--- config.mk ---
export PLATFORM = ihp-sg13g2
export DESIGN_NAME = axi_mem_arbiter
export DESIGN_NICKNAME = d
export VERILOG_FILES = /design/src/rtl/axi_mem_arbiter.sv
export SDC_FILE = /design/constraint.sdc
export NUM_CORES = 1
export LEC_CHECK = 0
export ABC_AREA = 1
export BUFFER_PORTS_ARGS = -buffer_cell sg13g2_buf_4
export CORE_AREA = 20 20 255 258
export DETAILED_ROUTE_END_ITERATION = 12
export DIE_AREA = 0 0 275 278
export HOLD_SLACK_MARGIN = 0.08
export PLACE_DENSITY = 0.5
export SYNTH_ARGS = -nofsm -noshare
export SYNTH_HDL_FRONTEND = slang
export SYNTH_SLANG_ARGS = --single-unit
--- constraint.sdc ---
create_clock -name clock -period 0.8 [get_ports clock]
set_input_delay 0.04 -clock clock [delete_from_list [all_inputs] [get_ports clock]]
set_output_delay 0.04 -clock clock [all_outputs]
set_load 0.01 [all_outputs]
--- src/rtl/axi_mem_arbiter.sv ---
// axi_mem_arbiter: 2:1 AXI4 arbiter in front of the PS memory slave port.
// Read and write paths are arbitrated independently with round-robin
// priority. Each path carries one burst at a time, so responses go back to
// the registered grant and IDs pass through untouched.
module axi_mem_arbiter #(
  parameter int ID_W   = 6,
  parameter int ADDR_W = 32,
  parameter int DATA_W = 64
) (
  input  logic                clock,
  input  logic                reset,
  // master 0 (Rocket io_mem_axi)
  input  logic                s0_ar_valid,
  output logic                s0_ar_ready,
  input  logic [ID_W-1:0]     s0_ar_bits_id,
  input  logic [ADDR_W-1:0]   s0_ar_bits_addr,
  input  logic [7:0]          s0_ar_bits_len,
  input  logic [2:0]          s0_ar_bits_size,
  input  logic [1:0]          s0_ar_bits_burst,
  output logic                s0_r_valid,
  input  logic                s0_r_ready,
  output logic [ID_W-1:0]     s0_r_bits_id,
  output logic [DATA_W-1:0]   s0_r_bits_data,
  output logic [1:0]          s0_r_bits_resp,
  output logic                s0_r_bits_last,
  input  logic                s0_aw_valid,
  output logic                s0_aw_ready,
  input  logic [ID_W-1:0]     s0_aw_bits_id,
  input  logic [ADDR_W-1:0]   s0_aw_bits_addr,
  input  logic [7:0]          s0_aw_bits_len,
  input  logic [2:0]          s0_aw_bits_size,
  input  logic [1:0]          s0_aw_bits_burst,
  input  logic                s0_w_valid,
  output logic                s0_w_ready,
  input  logic [DATA_W-1:0]   s0_w_bits_data,
  input  logic [DATA_W/8-1:0] s0_w_bits_strb,
  input  logic                s0_w_bits_last,
  output logic                s0_b_valid,
  input  logic                s0_b_ready,
  output logic [ID_W-1:0]     s0_b_bits_id,
  output logic [1:0]          s0_b_bits_resp,
  // master 1 (DMA / debug loader)
  input  logic                s1_ar_valid,
  output logic                s1_ar_ready,
  input  logic [ID_W-1:0]     s1_ar_bits_id,
  input  logic [ADDR_W-1:0]   s1_ar_bits_addr,
  input  logic [7:0]          s1_ar_bits_len,
  input  logic [2:0]          s1_ar_bits_size,
  input  logic [1:0]          s1_ar_bits_burst,
  output logic                s1_r_valid,
  input  logic                s1_r_ready,
  output logic [ID_W-1:0]     s1_r_bits_id,
  output logic [DATA_W-1:0]   s1_r_bits_data,
  output logic [1:0]          s1_r_bits_resp,
  output logic                s1_r_bits_last,
  input  logic                s1_aw_valid,
  output logic                s1_aw_ready,
  input  logic [ID_W-1:0]     s1_aw_bits_id,
  input  logic [ADDR_W-1:0]   s1_aw_bits_addr,
  input  logic [7:0]          s1_aw_bits_len,
  input  logic [2:0]          s1_aw_bits_size,
  input  logic [1:0]          s1_aw_bits_burst,
  input  logic                s1_w_valid,
  output logic                s1_w_ready,
  input  logic [DATA_W-1:0]   s1_w_bits_data,
  input  logic [DATA_W/8-1:0] s1_w_bits_strb,
  input  logic                s1_w_bits_last,
  output logic                s1_b_valid,
  input  logic                s1_b_ready,
  output logic [ID_W-1:0]     s1_b_bits_id,
  output logic [1:0]          s1_b_bits_resp,
  // downstream slave (PS S_AXI)
  output logic                m_ar_valid,
  input  logic                m_ar_ready,
  output logic [ID_W-1:0]     m_ar_bits_id,
  output logic [ADDR_W-1:0]   m_ar_bits_addr,
  output logic [7:0]          m_ar_bits_len,
  output logic [2:0]          m_ar_bits_size,
  output logic [1:0]          m_ar_bits_burst,
  input  logic                m_r_valid,
  output logic                m_r_ready,
  input  logic [ID_W-1:0]     m_r_bits_id,
  input  logic [DATA_W-1:0]   m_r_bits_data,
  input  logic [1:0]          m_r_bits_resp,
  input  logic                m_r_bits_last,
  output logic                m_aw_valid,
  input  logic                m_aw_ready,
  output logic [ID_W-1:0]     m_aw_bits_id,
  output logic [ADDR_W-1:0]   m_aw_bits_addr,
  output logic [7:0]          m_aw_bits_len,
  output logic [2:0]          m_aw_bits_size,
  output logic [1:0]          m_aw_bits_burst,
  output logic                m_w_valid,
  input  logic                m_w_ready,
  output logic [DATA_W-1:0]   m_w_bits_data,
  output logic [DATA_W/8-1:0] m_w_bits_strb,
  output logic                m_w_bits_last,
  input  logic                m_b_valid,
  output logic                m_b_ready,
  input  logic [ID_W-1:0]     m_b_bits_id,
  input  logic [1:0]          m_b_bits_resp,
  // debug
  output logic                o_rd_owner,
  output logic                o_wr_owner
);

  typedef enum logic [1:0] {R_IDLE, R_ADDR, R_DATA} rd_state_e;
  typedef enum logic [1:0] {W_IDLE, W_ADDR, W_DATA, W_RESP} wr_state_e;

  rd_state_e rd_state_q, rd_state_d;
  wr_state_e wr_state_q, wr_state_d;
  logic      rd_gnt_q, rd_gnt_d, rd_last_q, rd_last_d;
  logic      wr_gnt_q, wr_gnt_d, wr_last_q, wr_last_d;
  logic      rd_pick, wr_pick;

  // With both masters requesting, the one not served last wins
  assign rd_pick = (s0_ar_valid & s1_ar_valid) ? ~rd_last_q : s1_ar_valid;
  assign wr_pick = (s0_aw_valid & s1_aw_valid) ? ~wr_last_q : s1_aw_valid;

  assign o_rd_owner = rd_gnt_q;
  assign o_wr_owner = wr_gnt_q;

  // Read FSM next state: grant in idle, advance on AR and last-R handshakes
  always_comb begin
    rd_state_d = rd_state_q;
    rd_gnt_d   = rd_gnt_q;
    rd_last_d  = rd_last_q;
    case (rd_state_q)
      R_IDLE: if (s0_ar_valid | s1_ar_valid) begin
        rd_gnt_d   = rd_pick;
        rd_last_d  = rd_pick;
        rd_state_d = R_ADDR;
      end
      R_ADDR: if (m_ar_valid & m_ar_ready) rd_state_d = R_DATA;
      R_DATA: if (m_r_valid & m_r_ready & m_r_bits_last) rd_state_d = R_IDLE;
      default: rd_state_d = R_IDLE;
    endcase
  end

  // Read FSM registers; rd_last resets to 1 so master 0 wins the first tie
  always_ff @(posedge clock) begin
    if (reset) begin
      rd_state_q <= R_IDLE;
      rd_gnt_q   <= 1'b0;
      rd_last_q  <= 1'b1;
    end else begin
      rd_state_q <= rd_state_d;
      rd_gnt_q   <= rd_gnt_d;
      rd_last_q  <= rd_last_d;
    end
  end

  // Write FSM next state: grant in idle, then AW, W until last, then B
  always_comb begin
    wr_state_d = wr_state_q;
    wr_gnt_d   = wr_gnt_q;
    wr_last_d  = wr_last_q;
    case (wr_state_q)
      W_IDLE: if (s0_aw_valid | s1_aw_valid) begin
        wr_gnt_d   = wr_pick;
        wr_last_d  = wr_pick;
        wr_state_d = W_ADDR;
      end
      W_ADDR: if (m_aw_valid & m_aw_ready) wr_state_d = W_DATA;
      W_DATA: if (m_w_valid & m_w_ready & m_w_bits_last) wr_state_d = W_RESP;
      W_RESP: if (m_b_valid & m_b_ready) wr_state_d = W_IDLE;
      default: wr_state_d = W_IDLE;
    endcase
  end

  // Write FSM registers
  always_ff @(posedge clock) begin
    if (reset) begin
      wr_state_q <= W_IDLE;
      wr_gnt_q   <= 1'b0;
      wr_last_q  <= 1'b1;
    end else begin
      wr_state_q <= wr_state_d;
      wr_gnt_q   <= wr_gnt_d;
      wr_last_q  <= wr_last_d;
    end
  end

  // AR routing: only in R_ADDR, only between the granted master and downstream
  always_comb begin
    m_ar_valid      = 1'b0;
    m_ar_bits_id    = '0;
    m_ar_bits_addr  = '0;
    m_ar_bits_len   = '0;
    m_ar_bits_size  = '0;
    m_ar_bits_burst = '0;
    s0_ar_ready     = 1'b0;
    s1_ar_ready     = 1'b0;
    if (rd_state_q == R_ADDR) begin
      if (rd_gnt_q) begin
        m_ar_valid      = s1_ar_valid;
        m_ar_bits_id    = s1_ar_bits_id;
        m_ar_bits_addr  = s1_ar_bits_addr;
        m_ar_bits_len   = s1_ar_bits_len;
        m_ar_bits_size  = s1_ar_bits_size;
        m_ar_bits_burst = s1_ar_bits_burst;
        s1_ar_ready     = m_ar_ready;
      end else begin
        m_ar_valid      = s0_ar_valid;
        m_ar_bits_id    = s0_ar_bits_id;
        m_ar_bits_addr  = s0_ar_bits_addr;
        m_ar_bits_len   = s0_ar_bits_len;
        m_ar_bits_size  = s0_ar_bits_size;
        m_ar_bits_burst = s0_ar_bits_burst;
        s0_ar_ready     = m_ar_ready;
      end
    end
  end

  // R routing: downstream beats go to the granted master only in R_DATA
  always_comb begin
    m_r_ready      = 1'b0;
    s0_r_valid     = 1'b0;
    s0_r_bits_id   = '0;
    s0_r_bits_data = '0;
    s0_r_bits_resp = '0;
    s0_r_bits_last = 1'b0;
    s1_r_valid     = 1'b0;
    s1_r_bits_id   = '0;
    s1_r_bits_data = '0;
    s1_r_bits_resp = '0;
    s1_r_bits_last = 1'b0;
    if (rd_state_q == R_DATA) begin
      if (rd_gnt_q) begin
        s1_r_valid     = m_r_valid;
        s1_r_bits_id   = m_r_bits_id;
        s1_r_bits_data = m_r_bits_data;
        s1_r_bits_resp = m_r_bits_resp;
        s1_r_bits_last = m_r_bits_last;
        m_r_ready      = s1_r_ready;
      end else begin
        s0_r_valid     = m_r_valid;
        s0_r_bits_id   = m_r_bits_id;
        s0_r_bits_data = m_r_bits_data;
        s0_r_bits_resp = m_r_bits_resp;
        s0_r_bits_last = m_r_bits_last;
        m_r_ready      = s0_r_ready;
      end
    end
  end

  // AW routing: only in W_ADDR
  always_comb begin
    m_aw_valid      = 1'b0;
    m_aw_bits_id    = '0;
    m_aw_bits_addr  = '0;
    m_aw_bits_len   = '0;
    m_aw_bits_size  = '0;
    m_aw_bits_burst = '0;
    s0_aw_ready     = 1'b0;
    s1_aw_ready     = 1'b0;
    if (wr_state_q == W_ADDR) begin
      if (wr_gnt_q) begin
        m_aw_valid      = s1_aw_valid;
        m_aw_bits_id    = s1_aw_bits_id;
        m_aw_bits_addr  = s1_aw_bits_addr;
        m_aw_bits_len   = s1_aw_bits_len;
        m_aw_bits_size  = s1_aw_bits_size;
        m_aw_bits_burst = s1_aw_bits_burst;
        s1_aw_ready     = m_aw_ready;
      end else begin
        m_aw_valid      = s0_aw_valid;
        m_aw_bits_id    = s0_aw_bits_id;
        m_aw_bits_addr  = s0_aw_bits_addr;
        m_aw_bits_len   = s0_aw_bits_len;
        m_aw_bits_size  = s0_aw_bits_size;
        m_aw_bits_burst = s0_aw_bits_burst;
        s0_aw_ready     = m_aw_ready;
      end
    end
  end

  // W routing: only after the AW handshake, so early W data is held off
  always_comb begin
    m_w_valid     = 1'b0;
    m_w_bits_data = '0;
    m_w_bits_strb = '0;
    m_w_bits_last = 1'b0;
    s0_w_ready    = 1'b0;
    s1_w_ready    = 1'b0;
    if (wr_state_q == W_DATA) begin
      if (wr_gnt_q) begin
        m_w_valid     = s1_w_valid;
        m_w_bits_data = s1_w_bits_data;
        m_w_bits_strb = s1_w_bits_strb;
        m_w_bits_last = s1_w_bits_last;
        s1_w_ready    = m_w_ready;
      end else begin
        m_w_valid     = s0_w_valid;
        m_w_bits_data = s0_w_bits_data;
        m_w_bits_strb = s0_w_bits_strb;
        m_w_bits_last = s0_w_bits_last;
        s0_w_ready    = m_w_ready;
      end
    end
  end

  // B routing: response returns to the granted master only in W_RESP
  always_comb begin
    m_b_ready      = 1'b0;
    s0_b_valid     = 1'b0;
    s0_b_bits_id   = '0;
    s0_b_bits_resp = '0;
    s1_b_valid     = 1'b0;
    s1_b_bits_id   = '0;
    s1_b_bits_resp = '0;
    if (wr_state_q == W_RESP) begin
      if (wr_gnt_q) begin
        s1_b_valid     = m_b_valid;
        s1_b_bits_id   = m_b_bits_id;
        s1_b_bits_resp = m_b_bits_resp;
        m_b_ready      = s1_b_ready;
      end else begin
        s0_b_valid     = m_b_valid;
        s0_b_bits_id   = m_b_bits_id;
        s0_b_bits_resp = m_b_bits_resp;
        m_b_ready      = s0_b_ready;
      end
    end
  end

endmodule

==> results of run 1 <==
state kept, by name, summed over array words and instances, names as in the netlist:
| signal | cells |
|---|---|
| o_rd_owner | 1 |
| o_wr_owner | 1 |
| rd_last_q | 1 |
| rd_state_q | 2 |
| wr_last_q | 1 |
| wr_state_q | 2 |
Yosys cell counts, drive strengths merged:
master | number | area share, %
nor2 | 172 | 16
inv | 223 | 16
nor2b | 1 | 0.16
buf | 78 | 11
a21oi | 184 | 22
nor3 | 7 | 0.82
nand4 | 1 | 0.14
and2 | 2 | 0.23
nand3 | 8 | 0.93
mux2 | 1 | 0.23
tiehi | 1 | 0.093
nand2 | 127 | 12
and3 | 1 | 0.16
o21ai | 126 | 15
dfrbpq | 8 | 5.0
nand2b | 5 | 0.65
per-layer routing:
layer   global-route usage (%)  vias to the layer above  share of wire (%)
Metal1                       -                     4845                  -
Metal2                    26.4                     4426                 54
Metal3                    17.0                      181                 43
Metal4                   0.294                        0                3.1
Metal5                       0                        -                  0
worst max-delay path: stages, from the launching register on:
cell      delay, ps
dfrbpq_2        240
buf_8           110
buf_8            70
nand2_2          50
nand2_2          40
nand2_2          60
a21oi_2          60
nand3_1         130
a21oi_1         110
power breakdown:
group | internal [mW] | total (mW) | switching (mW)
clock | 0.289 | 0.407 | 0.116
sequential | 0.613 | 0.653 | 0.0393
combinational | 5.11 | 8.22 | 3.11
kinds of logic (layout without fill, tap and decap cells):
| group | Yosys count | in the layout | share of synthesized area, % |
|---|---|---|---|
| other | 1 | 8 | 0.0935 |
| AND/OR/NAND/NOR | 324 | 324 | 31.4 |
| multiplexers | 1 | 1 | 0.234 |
| buffers and inverters | 301 | 1270 | 27.0 |
| AO/OA/AOI/OAI | 310 | 310 | 36.2 |
| flip-flops | 8 | 8 | 5.05 |
stage by stage:
step           TNS, ps  utilization, %
2_1_floorplan    -26.6               -
3_3_place_gp    -16910            37.9
3_5_place_dp    -22500            38.0
4_1_cts         -61240            44.1
5_1_grt         -77380            48.6
6_report        -53760            48.6
path summary, 6_finish.rpt:
path	from	end	slack, ps
worst max-delay path	o_wr_owner	wr_state_q[1]	-200
worst min-delay path	reset	o_wr_owner	80
worst max register to register	o_wr_owner	wr_state_q[1]	-200
worst min register to register	wr_last_q	wr_last_q	310
what timing repair did:
action | CTS | global route
gates resized for setup | 390 | 327
endpoints found under the setup margin | 357 | 358
pin swaps | 53 | 61
setup buffers | 24 | 31
cloned | 0 | 0
area by class of cell:
type | instances | area share [%]
Clock buffer | 4 | 0.292
Inverter | 223 | 4.81
Multi-Input combinational cell | 635 | 24.5
Sequential cell | 8 | 1.51
Tie cell | 8 | 0.217
Timing Repair Buffer | 1043 | 68.7
==> impl_summary.md, run 1 <==
Run status
The flow ran to the end, but the final reports show violations. The final reports fail on negative setup slack.

Clock network
The CTS tree is built. CTS saw 8 sinks. Buffers inserted to repair hold after CTS numbered 0. The clock edge transition at the registers on the reported setup and hold paths is 20 ps. The tree is rooted in a buf_8. Buffers inserted during clock tree synthesis total 3. CTS built an H-tree with a depth of 1. The clock tree buffer depth is 2. The clock insertion delay at the later pin of the skew report is 120 ps.

STA
Hold is met by 84.6 ps. Setup slack on the critical path of the routed design comes to -202 ps. At the pin with the least slew margin, the transition time is 182 ps. The final critical-path share of the clock period is 125%. On the final layout, the worst clock skew is 0.229 ps. The max-fanout violation count was 0.

In this run the tightest slew margin relative to its limit is 92.7%. The maximum achievable frequency is 0.998 GHz. The final max-slew violation count is 0.

The number of endpoints with negative hold slack in the final report was 0. The minimum period implied by the final worst setup slack is 1000 ps. Setup repair after global routing could not meet its margin everywhere.

The final-report setup violation count is 358.

Placement
The wire-length estimate of the detail-placed layout is 60.1 mm. The worst-case setup slack after placement is -236 ps. The number of placed instances with taps included is 1869. Summing all placed instances gives a cell area of 0.0209 mm^2. Input and output buffers added on the ports amount to 801.

Routability-driven placement finished with a final weighted congestion of 0.689.

Pwr
The total power draw is 9.28 mW. In this run the static leakage power is 2150 nW. For this design the ratio of total power to cell area is 348 mW/mm^2. VDD sags by at most 0.0152 V.

Floorplan
The floorplan core area is 0.0550 mm^2. Once the floorplan was initialized, standard cells occupied 14.1% of the core. 802 I/O pins were placed.

The die is 278 um tall. The die is 275 um wide. The die covers 0.0765 mm^2. After floorplanning, the core was divided into 62 placement rows. During tapcell insertion the tool placed 0 well taps.

Routing
The mean number of vias per cell is 4.92. Across all layers, the routed design uses 9452 vias. The detail-routed net length per standard cell is 34.8 um. For this block, the routed nets add up to 66.8 mm of wire. The detailed router's first-iteration violation count is 461. The Metal3 wire length is 28.9 mm.

In the routed design, unresolved DRC markers number 0. The pre-antenna-repair detailed-routing pass consisted of 5 iterations. The routed length on Metal2 is 35.9 mm. In the detailed route, the total length drawn on Metal4 is 2.07 mm. The count of nets left with antenna violations once routing finished came out at 0.

Final layout
The fraction of layout instances using a drive strength above 1 is 68.2%. The net count of the finished layout is 2370. With fillers left out, the area of the finished cells amounts to 0.0267 mm^2. The number of antenna diodes in the final layout is 0. Counting the fill cells in the layout gives 3313.

The most common cell after layout, fill and taps aside is buf_4. The finished layout holds 1921 standard cells, fillers aside. Summing all flip-flop and latch instances after layout gives 403 um^2. The relative area change from synthesis to final layout is 244%.

The multi-input combinational cells in the finished layout cover a total of 0.00654 mm^2. Leaving out fill and tap cells, the most frequent cells in the layout are buf_4 (676), buf_8 (220), inv_1 (212).

Setup path
The highest net fanout along the worst path is 5. The critical path endpoint category is a flip-flop. The data arrival at the endpoint of the critical path is 990 ps. The setup path with the least slack is of type reg2reg. The startpoint kind of the worst setup timing path is a flip-flop. At the worst endpoint, the required time is 790 ps. The number of cells on the worst reg-to-reg path is 8.

Yosys
The post-synthesis register bit count is 8. The register area share after synthesis is 5.05%. The gate count after technology mapping is 945. After synthesis the cells add up to 0.00776 mm^2. For this run, the number of Yosys warnings is 1. The synthesized area per cell is 8.22 um^2. After synthesis, the netlist uses 25 different library cells.

Worst hold path
The cell count of the worst hold path is 2. The worst hold path belongs to the class in2reg.

Job
The number of maximum-capacitance constraint violations is 0.

Global routing
The first global-routing pass estimated 87.9 mm of wire. The number of global-route vias before repair is 9757. Global routing used 10.7% of the available tracks across all layers. The total overflow reported by the global router is 0. Entering global routing, the biggest net connects 9 pins. The number of antenna violations at the first check in global routing is 0.
(Power assumes the default switching activity.)
==> run 2: changes to the inputs <==
Settings changed: ABC_AREA 1 to 0, CORE_AREA 20 20 255 258 to 20 20 254 257, DIE_AREA 0 0 275 278 to 0 0 274 277.
==> impl_summary.md, run 2 <==
Final layout
In the layout the commonest cells are buf_4 (495), buf_8 (393), nand2_1 (188). The finished cells cover 0.0293 mm^2. The antenna diode instance count is 0. The fraction of layout instances using a drive strength above 1 is 75.6%. Leaving out fill and tap cells, the most frequent cell in the layout is buf_4.

The number of non-filler instances in the completed layout is 1814. The area growth from synthesis to layout is 279%. The final net count is 2264. The layout has 2882 filler cells.

The largest registers in the layout are rd_state_q x2, wr_state_q x2. The register area is 403 um^2. In the final layout, the multi-input gates occupy 0.00792 mm^2.

Floorplan
The flow inserted 0 tap cells. The floorplan has 61 rows. The vertical die dimension is 277 um. In this run the horizontal extent of the chip is 274 um. The effective utilization at floorplan is 14.3%. The die covers 0.0759 mm^2. The floorplan step defined a core boundary enclosing 0.0539 mm^2. The count of boundary I/O pins is 802.

Yosys
The most common cell in the netlist is nand2_1. The total number of yosys warnings is 1. The synthesized area per cell is 9.18 um^2. Sorting the synthesized cells by area gives the leading types as nand2_1 (33%), a21oi_1 (21%), and2_1 (20%). The biggest area consumer among synthesized cells is nand2_1. Counting instances in the post-synthesis netlist gives the leading cell types as nand2_1 (352), a21oi_1 (178), and2_1 (172). In this run the biggest area consumer among cell types represents 33.1% of the synthesized area. The share of the Yosys chip area taken by registers is 5.08%. The dominant synthesized flop cell is dfrbpq_1. The post-synthesis register bit count is 8. The unique cell type count in the Yosys netlist is 26. In this run the cell area of the synthesized design comes to 0.00772 mm^2. The gate count after technology mapping is 841.

Job
Max-cap violations in this run came to 0.

STA
The number of endpoints with negative hold slack in the final report came to 0. Across all setup checks in the final design, the least slack found is -216 ps. The final critical-path share of the clock period is 127%.

Hold timing on the final database bottoms out at a slack of 111 ps. The max-fanout violation count is 0. The measured slew at the worst slew-check pin is 140 ps. The maximum achievable frequency is 0.984 GHz. The final-report setup violation count is 359. The summed negative setup slack over all endpoints is -56900 ps. The final clock skew is 0.137 ps. The minimum period implied by the final worst setup slack is 1020 ps. Setup repair after global routing could not meet its margin everywhere. The final max-slew violation count was 0.

The worst relative slew slack is 94.4%.

Run status
The run finished, with violations left. The checks that failed: negative setup slack.

Pwr
The worst vdd rail ir drop is 0.00608 V. The static leakage is 2060 nW. The total power divided by cell area is 249 mW/mm^2.

The share of total power dissipated in the clock network is 5.2%. Combinational logic burns 86.5% of the power. The switching share of power is 32.1%.

The internal power of the cells is 4.94 mW. The design draws 7.27 mW. The power share of the sequential group is 8.3%. The analysis attributes to net switching a power of 2.33 mW.

Global routing
The largest net degree at the start of global routing is 9. The global-route wire length before repair is 90.2 mm. After global routing the overflow that remains totals 0. In the global route stage, overall resource usage came out at 11.0%. The number of antenna violations at the first check in global routing is 0. The number of global-route vias before repair was 9576.

Worst hold path
In this run the worst hold path is classified as in2reg.

Routing
The DRC violation count after routing is 0. The final wirelength is 70.0 mm. The detailed router's first-iteration violation count is 458. The first-pass iteration count of the detailed router is 4. The mean number of vias per cell is 5.09. The count of nets left with antenna violations once routing finished came out at 0.

After detailed routing, the average wire length per cell comes to 38.6 um. The number of vias in the routed layout is 9231.

Placement
The post-place instance area is 0.0209 mm^2. The congestion estimate from routability-driven global placement came to 0.719. The detailed placer's ending HPWL is 58.9 mm. The number of buffer cells added on primary ports is 801. After detailed placement, the design holds a cell count of 1757.

Setup path
The data arrival at the endpoint of the critical path is 980 ps. The critical path in this run is classified as reg2out. The data required time at the worst endpoint is 760 ps. The worst setup path is captured at a primary output. The startpoint kind of the worst setup timing path is a flip-flop. In this run the worst path has a maximum fanout of 8.

Clock network
For the worst-skew pair, the clock arrives at the later sink with an insertion delay of 120 ps. The clock tree buffer depth is 2. The TritonCTS sink count is 8.

The number of clock buffers added by TritonCTS is 3. The clock edge transition at the registers on the reported setup and hold paths is 20 ps. In this run the number of H-tree levels came out at 1.

The cell chosen for the clock root is buf_8. The CTS tree is built.
run 2: cell count changes in the layout (fill, tap and decap cells not counted), moves of 102 or more:
cell,previous run,this run
nand2_1,66,188
buf_4,676,495
inv_1,212,0
and2_1,2,148
o21ai_1,126,0
nand2_2,61,164
a21oi_1,106,4
nor2_2,169,6
buf_8,220,393
run 2: cell type report:
class | instances | share of cell area (%)
multi-input cells | 750 | 27.1
inverters | 3 | 0.124
tie cells | 8 | 0.198
flip-flops and latches | 8 | 1.38
clock buffers | 3 | 0.242
repair buffers | 1042 | 71.0
run 2: critical path, cell delays in order (launching register included):
cell      delay, ps
dfrbpq_2        180
nand2b_2        120
nor2_2           70
buf_8           100
buf_16           90
buf_16           70
and2_1          120
buf_8            90
run 2: kinds of logic (layout without fill, tap and decap cells):
logic type	after synthesis	in the layout	share of synthesized area, %
DFF	8	8	5.08
buffers and inverters	82	1048	13.2
AOI/OAI and AO/OA	188	188	22.6
other	1	8	0.0940
and+or+nand+nor	556	556	57.6
muxes	6	6	1.41
run 2: path summary, 6_finish.rpt:
path         cells past startpoint     startpoint  slack (ps)               to
max                              7  rd_state_q[0]        -220  s1_r_bits_id[5]
min                              3    s1_aw_valid         110       o_wr_owner
max reg2reg                      5     o_wr_owner        -180    wr_state_q[0]
min reg2reg                      2      wr_last_q         370        wr_last_q
run 2: timing repair:
item,CTS,global route
hold buffers,1,0
endpoints found under the hold margin,3,0
setup buffers,23,39
endpoints found under the setup margin,361,360
cloned,0,0
resized for setup,640,338
pin swaps,222,119
run 2: metrics by stage:
stage               utilization, %  worst slack (ps)
global placement              38.7              -116
floorplan                        -             -25.5
finish                        54.3              -216
CTS                           48.5              -214
detailed placement            38.7              -270
global route                  54.3              -281
run 2: power groups by stage:
stage	Combinational [mW]	Sequential [mW]	Clock, mW
floorplan	1.14	0.591	0
global placement	3.87	0.597	0
detailed placement	3.87	0.598	0
CTS	5.23	0.603	0.389
global route	6.58	0.607	0.404
finish	6.29	0.604	0.382
run 2: layer usage:
metal / vias up / routed length (um) / GRT usage, %
Metal4: 8 / 1680 / 0.256
Metal1: 4640 / - / -
Metal5: - / 241 / 0.139
Metal2: 4413 / 32600 / 23.6
Metal3: 170 / 35500 / 20.5
==> run 3: changes to the inputs <==
Settings changed: SETUP_SLACK_MARGIN set to 0.1.
==> impl_summary.md, run 3 (same netlist as run 2, synthesis figures left out) <==
Run status
The flow ran to the end, but the final reports show violations. The final reports fail on negative setup slack.

Clock network
CTS built an H-tree with a depth of 1. The clock passes through at most 2 buffers. The clock edge transition at the registers on the reported setup and hold paths is 20 ps. The number of buffers created by CTS is 3.

Clock tree synthesis found a total of 8 sinks. The tree is rooted in a buf_8. TritonCTS built the clock tree. The clock insertion delay at the later pin of the skew report is 120 ps. The number of hold buffers added after CTS is 0.

Setup path
STA puts the critical path data required time at 760 ps. The number of cells on the worst reg-to-reg path is 5. The worst setup path is of the reg2out kind. The critical path endpoint category is a primary output. The end of the worst register-to-register path is wr_state_q[0]. The data arrival at the endpoint of the critical path is 950 ps.

The worst reg-to-reg setup slack is -140 ps. The critical path ends at s0_r_bits_resp[0]. The startpoint identified for the worst register-to-register timing path is o_wr_owner. The highest net fanout along the worst path is 8. The most critical setup path has its startpoint at rd_state_q[0]. The startpoint kind of the worst setup timing path is a flip-flop.

Floorplan
The die boundary width is 274 um. The floorplan step defined a die boundary enclosing 0.0759 mm^2. The initialized floorplan defines 61 standard-cell rows. 802 I/O pins were placed. The region available for standard cell placement spans 0.0539 mm^2. The initial utilization of the core area, before any placement, comes to 14.3%. The number of tap cells inserted is 0. The vertical die dimension is 277 um.

Routing
For this block, the initial DRC count from the detailed router was 475. The routed design has 65.7 mm of wire. In the routed layout, each cell is associated on average with a via count of 5.12. After detailed routing, the number of remaining DRC violations is 0.

The detail-routed net length per standard cell is 36.8 um. The number of nets still failing antenna checks after routing is 0. Before antenna repair, the detailed router went through 4 iterations. The number of vias in the routed layout is 9150.

Final layout
From synthesis to final layout, the design area changed by 246%. The largest registers in the layout are rd_state_q x2, wr_state_q x2. After the last flow step, the layout net total stands at 2236.

In the layout the commonest cells are buf_4 (599), buf_8 (288), nand2_1 (282). Cells with a size suffix above 1 make up 69.9% of the layout. The antenna diode instance count is 0. The most common cell after layout, fill and taps aside is buf_4. The final cell area excluding filler cells is 0.0268 mm^2.

Global routing
Entering global routing, the biggest net connects 9 pins. The overall global routing resource usage is 10.6%. The number of global-route vias before repair is 9588. Global routing finished with a remaining overflow of 0. The number of antenna violations at the first check in global routing was 0. The first global-routing pass estimated 86.4 mm of wire.

STA
Dividing the final minimum period by the clock period gives 124%. The final clock skew is 0.144 ps. Static timing analysis puts the maximum clock frequency at 1.01 GHz.

The post-route worst hold slack is 86.5 ps. The final-report setup violation count is 358. The final max-slew violation count is 0. The max-fanout violation count is 0. The number of endpoints with negative hold slack in the final report is 0. The measured slew at the worst slew-check pin is 131 ps.

The minimum period implied by the final worst setup slack is 991 ps. Measured against its own limit, the worst slew margin works out to 94.8%. Setup repair after global routing could not meet its margin everywhere. The minimum setup slack in the final design is -191 ps.

Pwr
For this design the static power due to leakage is 2120 nW. The worst vdd rail ir drop is 0.00791 V. In this run the power density over the cells is 248 mW/mm^2.

Placement
The number of buffer cells added on primary ports is 801. The detailed placer's ending HPWL is 58.3 mm. The post-place instance area is 0.0208 mm^2. The final weighted congestion in routability-driven placement is 0.667.

Worst hold path
The tightest min-delay check is of the in2reg type. The cell count of the worst hold path is 2.

Job
The number of maximum-capacitance constraint violations is 0.
## run 3: cell types whose count changed in the layout (fill, tap and decap cells not counted), sizes merged
cell	change
buf	-26
dlygate4sd3	-1
## run 3: layout make-up
class	instances	area, um^2
clock buffer	4	78.0
fill	3161	27100
inverter	3	29.0
multi-input combinational	750	7580
sequential	8	403
tie	8	58.1
timing repair buffer	1014	18600
## run 3: report_power, final
group	switching, mW	internal, mW
Clock	0.114	0.289
Combinational	2.01	3.62
Sequential	0.0233	0.579
Total	2.15	4.49
## run 3: how the worst min path moves through the flow
stage | startpoint | endpoint | slack (ps)
final | reset | rd_state_q[1] | 90
after CTS | reset | rd_state_q[1] | 90
after detailed placement | reset | o_rd_owner | 220
after floorplan | m_r_bits_data[0] | s0_r_bits_data[0] | 150
after global routing | reset | rd_state_q[1] | 90
after global placement | reset | rd_state_q[1] | 230
## run 3: worst max-delay path, cell delays in order, from the launching register on
cell	delay, ps
dfrbpq_2	180
nand2b_2	120
nor2_2	130
buf_8	130
buf_1	80
and2_2	110
buf_8	80
## run 3: what timing repair did
| action | CTS | global route |
|---|---|---|
| endpoints found under the setup margin | 361 | 361 |
| gates cloned | 0 | 0 |
| resized for setup | 370 | 300 |
| pin swaps | 43 | 64 |
| setup buffers | 23 | 27 |
## run 3: metal layers
metal / up-vias / wire [um] / global-route usage, %
Metal1: 4581 / - / -
Metal2: 4430 / 34800 / 25.8
Metal3: 135 / 29200 / 17.3
Metal4: 4 / 1620 / 0
Metal5: - / 77 / 0
## run 3: per-stage QoR
step	util [%]	power, mW	worst slack, ps	TNS, ps	cells
detailed placement	38.5	4.50	-124	-19680	1733
global placement	38.5	4.50	-136	-15420	1733
finish	49.6	6.64	-191	-52710	1787
global route	49.6	6.97	-258	-75350	1787
CTS	44.4	5.82	-212	-59600	1760
floorplan	-	1.85	-25.5	-25.5	848
